==> src/rtl/uart_rx.sv <==
// uart_rx: 8N1 UART receiver with 2-flop synchroniser, mid-bit sampling,
// one-entry valid/ready holding register, framing and overrun pulses.
module uart_rx #(
    parameter int CLKS_PER_BIT = 5208,
    parameter int HALF_BIT     = CLKS_PER_BIT / 2
) (
    input  logic       clk,
    input  logic       reset,
    input  logic       rx,
    input  logic       rx_ready,
    output logic [7:0] rx_data,
    output logic       rx_valid,
    output logic       frame_err,
    output logic       overrun,
    output logic       busy
);
    localparam int CW = $clog2(CLKS_PER_BIT);

    typedef enum logic [2:0] {IDLE, START, DATA, STOP, WAIT_IDLE} state_t;

    state_t        state, state_nx;
    logic          rx_m, rx_s;
    logic [CW-1:0] cnt;
    logic [2:0]    idx;
    logic [7:0]    shift;
    logic          tick, done, bad;

    always_ff @(posedge clk or posedge reset)
        if (reset) {rx_m, rx_s} <= 2'b11;
        else       {rx_m, rx_s} <= {rx, rx_m};

    always_ff @(posedge clk or posedge reset)
        if (reset) state <= IDLE;
        else       state <= state_nx;

    always_comb begin
        tick     = (state == START) ? (cnt == CW'(HALF_BIT - 1)) : (cnt == CW'(CLKS_PER_BIT - 1));
        state_nx = state;
        done     = 1'b0;
        bad      = 1'b0;
        case (state)
            IDLE:      if (!rx_s) state_nx = START;
            START:     if (tick) state_nx = rx_s ? IDLE : DATA;
            DATA:      if (tick && idx == 3'd7) state_nx = STOP;
            STOP: if (tick) begin
                state_nx = rx_s ? IDLE : WAIT_IDLE;
                done     = rx_s;
                bad      = !rx_s;
            end
            WAIT_IDLE: if (rx_s) state_nx = IDLE;
            default:   state_nx = IDLE;
        endcase
    end

    // Counter restarts at every sample point so each phase measures from the last sample
    always_ff @(posedge clk or posedge reset)
        if (reset) cnt <= '0;
        else       cnt <= (state == IDLE || state == WAIT_IDLE || tick) ? '0 : cnt + 1'b1;

    always_ff @(posedge clk or posedge reset)
        if (reset) begin
            idx   <= '0;
            shift <= '0;
        end else if (state == START) begin
            idx <= '0;
        end else if (state == DATA && tick) begin
            shift <= {rx_s, shift[7:1]};
            idx   <= idx + 1'b1;
        end

    // A completed byte only overwrites the holding register if it is empty or being read now
    always_ff @(posedge clk or posedge reset)
        if (reset) begin
            rx_data   <= '0;
            rx_valid  <= 1'b0;
            frame_err <= 1'b0;
            overrun   <= 1'b0;
        end else begin
            frame_err <= bad;
            overrun   <= 1'b0;
            if (done) begin
                if (!rx_valid || rx_ready) begin
                    rx_data  <= shift;
                    rx_valid <= 1'b1;
                end else begin
                    overrun <= 1'b1;
                end
            end else if (rx_ready) begin
                rx_valid <= 1'b0;
            end
        end

    assign busy = (state != IDLE);
endmodule
==> config.mk <==
export PLATFORM = asap7
export DESIGN_NAME = uart_rx
export DESIGN_NICKNAME = d
export VERILOG_FILES = /design/src/rtl/uart_rx.sv
export SDC_FILE = /design/constraint.sdc
export NUM_CORES = 1
export LEC_CHECK = 0
export ABC_AREA = 1
export BUFFER_PORTS_ARGS = -buffer_cell BUFx2_ASAP7_75t_R
export CAP_MARGIN = 30
export CORE_MARGIN = 1
export CORE_UTILIZATION = 53
export CORNER = WC
export CTS_CLUSTER_DIAMETER = 15
export CTS_CLUSTER_SIZE = 25
export DETAILED_ROUTE_END_ITERATION = 8
export HOLD_SLACK_MARGIN = 10.0
export PLACE_DENSITY = 0.8
export SLEW_MARGIN = 20
export SYNTH_ARGS = -nofsm -noshare
export SYNTH_HDL_FRONTEND = slang
export SYNTH_SLANG_ARGS = --single-unit
==> constraint.sdc <==
# times in ps, capacitances in fF
create_clock -name clk -period 510 [get_ports clk]
set_input_delay 51 -clock clk [delete_from_list [all_inputs] [get_ports clk]]
set_output_delay 51 -clock clk [all_outputs]
set_load 0.5 [all_outputs]
# Word level (Yosys, flattened, before mapping)
# Index checks and enable logic that the tools add are counted.
dict set report totals {
  regBits 40
  input_bits 4
  out_inout_bits 12
  elab_cells 62
}
dict set report classes {
  add_sub_neg 2
  eq_ne 13
  mux 21
  n_bitwise 1
  n_reduce_logical 15
}
# cell count
set op_table {}
lappend op_table {{3-bit two-way mux} 8}
lappend op_table {{3-bit one-hot mux with 5 select lines} 1}
lappend op_table {{13-bit by 1-bit adder with 13-bit output, second input constant} 1}
lappend op_table {{13-bit by 12-bit equality test with 1-bit output, second input constant} 1}
lappend op_table {{13-bit equality test, second input constant} 1}
lappend op_table {{13-bit two-way mux} 1}
lappend op_table {{1-bit two-way mux} 10}
lappend op_table {{2-bit != test, second input constant} 5}
lappend op_table {{3-bit by 2-bit equality test with 1-bit output, second input constant} 2}
lappend op_table {{3-bit equality test, second input constant} 2}
lappend op_table {{2-bit AND reduction} 3}
lappend op_table {{5-bit AND reduction} 1}
lappend op_table {{2-bit nonzero test} 2}
lappend op_table {{3-bit by 1-bit adder with 3-bit output, second input constant} 1}
lappend op_table {{3-bit by 1-bit equality test with 1-bit output, second input constant} 1}
lappend op_table {{3-bit logical NOT} 1}
lappend op_table {{1-bit logical OR} 3}
lappend op_table {{3-bit nonzero test} 1}
lappend op_table {{1-bit logical AND} 2}
lappend op_table {{1-bit logical NOT} 2}
lappend op_table {{2-bit two-way mux} 1}
lappend op_table {{2-bit by 1-bit != test with 1-bit output, second input constant} 1}
lappend op_table {{1-bit NOT} 1}

# Depth between registers and ports, before layout
dict set report logic_depth {
  ltp_word 6
  depth_mapped 11
  depth_no_buf 9
}

# Least setup slack after synthesis
# Ideal clock, no wire load.
dict set report synth_path {
  path_kind {register -> register}
  start {register state[2]}
  end {register shift[7]}
  setup_time_ps 34.0
  t_arrival_ps 423.3
  required_time_ps 476.0
  slack_ps 52.8
  path_stages_with_launch 11
  n_path_buf 2
  synth_period_minus_slack_ps 457.2
  path_cell_list {DFFASRHQNx1 -> BUFx6f -> INVx5 -> NOR2x2 -> NAND2x2 -> OAI21x1 -> NAND3x2 -> NOR2x2 -> BUFx6f -> NOR2x1 -> AO21x2}
}
dict set report synth_between {
  elab_chain_cells 4
  elab_cells_between_ends 6
  classes_between {2 x eq/ne; 1 x mux; 1 x bitwise; 2 x reduce/logical}
}
# item line
set synth_rtl {}
lappend synth_rtl {{start, declared} 21} ;# state_t state, state_nx;
lappend synth_rtl {{start signal, assigned} 34} ;# else state <= state_nx;
lappend synth_rtl {{3-bit by 1-bit equality test with 1-bit output} {37, 64}}
lappend synth_rtl {{1-bit two-way mux} 37} ;# tick = (state == START) ? (cnt == CW'(HALF_BIT - 1)) : (cnt == CW'(CLKS_PER_BIT - 1));
lappend synth_rtl {{1-bit logical AND} 66} ;# end else if (state == DATA && tick) begin
lappend synth_rtl {{2-bit AND reduction (no line) *} --}
lappend synth_rtl {{end signal, assigned} 67} ;# shift <= {rx_s, shift[7:1]};
lappend synth_rtl {{end, declared} 25} ;# logic [7:0] shift;
# Mark *: on every way between the ends. The rest lies on a longest branch, timed or not.
# A chain may end at the register's enable or synchronous reset.

# Final worst setup path
dict set report layout_path {
  start {register state[0]}
  end {register rx_data[3]}
}
dict set report layout_between {
  elab_chain_cells 5
  elab_cells_between_ends 6
  classes_between {2 x eq/ne; 3 x mux; 1 x reduce/logical}
}
# item line
set layout_rtl {}
lappend layout_rtl {{3-bit by 1-bit equality test with 1-bit output} 37}
lappend layout_rtl {{1-bit two-way mux} 37}
lappend layout_rtl {{1-bit two-way mux} 45} ;# STOP: if (tick) begin
lappend layout_rtl {{1-bit two-way mux *} 41} ;# case (state)
lappend layout_rtl {{2-bit AND reduction (no line) *} --}
lappend layout_rtl {{end signal, assigned} 83} ;# rx_data <= shift;
lappend layout_rtl {{end, declared} 11} ;# output logic [7:0] rx_data,
# Marks and branches as above.

==> flow_metrics.tcl <==
set metrics [dict create \
    cts_tree "built" \
    path_max_fanout 18 \
    syn_area_per_cell_sq_um 0.1379 \
    wl_per_cell_um 1.208 \
    cp_cell_sequence "NOR2x2, NAND2x2, OAI21x1, NAND3x2, NOR2x2, AO21x1, NAND2x1" \
    max-clock-path-buffers 2 \
    place.gp.congestion 0.5335 \
    peakVddDrop_mv 0.8992 \
    slew_headroom_pct 27.97 \
    cp_top_family "simple AND/OR/NAND/NOR gates" \
    yosys.area_share.xor_xnor_pct 1.485 \
    status "complete, no violations" \
    slew_violations 0 \
    clockRootBuffer "BUFx2" \
    ys_ff_latch 40 \
    final.setup_skew_ps 8.919 \
    synth_fa_ha_area_share_pct 0 \
    slowest_stage "DFFASRHQNx1" \
    cp-startpoint "state[0]" \
    grt_overflow_total 0 \
    power_uw 90.97 \
    fin_area_sq_um 37.59 \
    synth_area_sq_um 32.40 \
    p_per_area_nw_per_um2 2420 \
    start_util_pct 55.11 \
    hold_violations 0 \
    synth-compound-area-share_pct 12.33 \
    criticalPathCategory "reg -> reg" \
    synth_cell_types 26 \
    ys_seq_area_share_pct 46.80 \
    fillers 332 \
    netlist_top_cells_area "DFFASRHQNx1, NAND2x1, NOR2x1" \
    ios 16 \
    synth_cells 235 \
    power_leakage_nw 384.5 \
    rsz0062_at_grt "no" \
    finalSetupViolations 0 \
    arrival_ps 541 \
    maxCapViolations 0 \
    m2Wirelength_um 188 \
    period_share_pct 95.30 \
    grt_max_degree 33 \
    antenna_cells 0 \
    cp.required_ps 565 \
    final_common_cell "INVx1" \
    core_sq_um 58.79 \
    hold_path_class "in -> async" \
    clk_pin_slew_worst_paths_ps 55 \
    final_cell_mix "INVx1, DFFASRHQNx1, TIEHIx1, NAND2x1, BUFx2" \
    dp_slack_ps 18.20 \
    die-area_sq_um 96.39 \
    m4WireLength_um 21 \
    post_drt_via_cell_ratio 5.430 \
    dpl-instance-area_sq_um 36.51 \
    path_buf_inv 0 \
    yosysTopAreaCell "DFFASRHQNx1" \
    whs_ps 10.62 \
    critPathMaxStageDelay_ps 127 \
    worstSetupEndpointType "flop" \
    wl_um 430 \
    dr_wl_m3_um 213 \
    num_vias 1933 \
    fmax_mhz 2058 \
    netlist.area_leader.share_pct 46.80 \
    yosys_warnings 1 \
    cts_buffers 5 \
    grt_util_all_layers_pct 5.807 \
    post-dp-hpwl_um 331.2 \
    setup_ws_ps 23.98 \
    layout-drive-gt1-share_pct 18.67 \
    totalNegativeSetupSlack_ps 0 \
    synth-simple-area-share_pct 30.60 \
    crit_top_cell "NOR2x2" \
    start_kind "flop" \
    syn_to_final_growth_pct 16.02 \
    ctsHtreeMaxLevel 2 \
    portBuffers 15 \
    num_rows 28 \
    cts.sink_count 40 \
    regToRegStartpoint "state[0]" \
    grt_pass1_vias 1759 \
    ant_nets 0 \
    nNetsFinal 303 \
    synth_comb_area_leader "simple AND/OR/NAND/NOR gates" \
    clk_latency_ps 82 \
    die_w_um 9.818 \
    drc 0 \
    post-route-min-period_ps 486.0 \
    fp.dieH_um 9.818 \
    tightest_slew_ps 230.5 \
    grt_pass1_wl_um 748 \
    drtIter0Drc 48 \
    dr.pass1.iters 3 \
]
-- cell usage after synthesis --
| library cell | n |
|---|---|
| INVx1 | 46 |
| DFFASRHQNx1 | 40 |
| NAND2x1 | 29 |
| NOR2x1 | 28 |
| AO21x1 | 20 |
| AND3x1 | 14 |
| AND2x2 | 11 |
| OAI21x1 | 11 |
| NAND3x1 | 10 |
| AOI21x1 | 4 |
| BUFx6f | 3 |
| NOR2x2 | 3 |
| OAI22x1 | 2 |
| XOR2x2 | 2 |
| AND4x1 | 1 |
| AO21x2 | 1 |
| BUFx2 | 1 |
| BUFx4f | 1 |
| INVx2 | 1 |
| INVx5 | 1 |
| NAND2x2 | 1 |
| NAND3x2 | 1 |
| NOR3x1 | 1 |
| OA21x2 | 1 |
| TIEHIx1 | 1 |
| XNOR2x2 | 1 |
-- registers in the layout (all words and copies together) (netlist names) --
name,cells
rx_valid,1
shift,8
frame_err,1
state,3
rx_s,1
idx,3
cnt,13
overrun,1
rx_m,1
rx_data,8
-- final cells by class --
class	count	area, sq um	area share, %
well taps	56	1.633	4.344
repair buffers	23	1.677	4.461
clock buffers	6	0.5686	1.513
flip-flops and latches	40	15.16	40.34
inverters	48	2.187	5.818
tie cells	40	1.750	4.655
multi-input cells	141	14.45	38.44
clock inverters	2	0.1604	0.4267
-- cells by family (layout without fill, tap and decap cells) --
kind of cell | after synthesis | count (layout)
simple gates | 99 | 99
xor+xnor | 3 | 3
compound gates | 39 | 39
other cells | 1 | 40
buf+inv | 53 | 79
flops | 40 | 40
-- stage by stage --
step	std cells	util, %
floorplan	274	-
global placement	344	62.10
detailed placement	344	62.10
CTS	355	63.72
global route	356	63.94
finish	356	63.94
-- path summary, 6_finish.rpt --
kind                         endpoint  slack (ps)  cells after the start
setup / recovery           rx_data[3]          24                      7
hold / removal                 cnt[0]          11                      2
setup reg to reg           rx_data[3]          24                      7
hold reg to reg                  rx_s          67                      1
max in group asynchronous    state[0]         360                      3
min in group clk              overrun          18                      4
-- worst reg2reg max path: stages, from the launching register on --
cell and delay [ps]:
DFFASRHQNx1 127, NOR2x2 51, NAND2x2 39, OAI21x1 42, NAND3x2 52, NOR2x2 73
AO21x1 59, NAND2x1 18
-- layer usage --
layer,share of wire [%],up-vias,track usage [%]
M1,-,806,-
M2,44,1069,13.74
M3,50,47,11.31
M4,4.9,11,1.789
M5,1.6,0,1.561
M6,0,0,0
M7,0,-,0
-- power by group --
part | internal [mW] | switching (mW)
combinational | 0.000860 | 0.00350
clock | 0.0158 | 0.0240
sequential | 0.0463 | 0.000145
total | 0.0630 | 0.0276
-- repair_timing --
item / in CTS / in global routing
endpoints found under the setup margin: 0 / 8
hold buffers: 3 / 1
resized for setup: 0 / 1
endpoints found under the hold margin: 3 / 1
setup buffers: 0 / 0
Note: power is estimated with default switching activity, not from simulation.
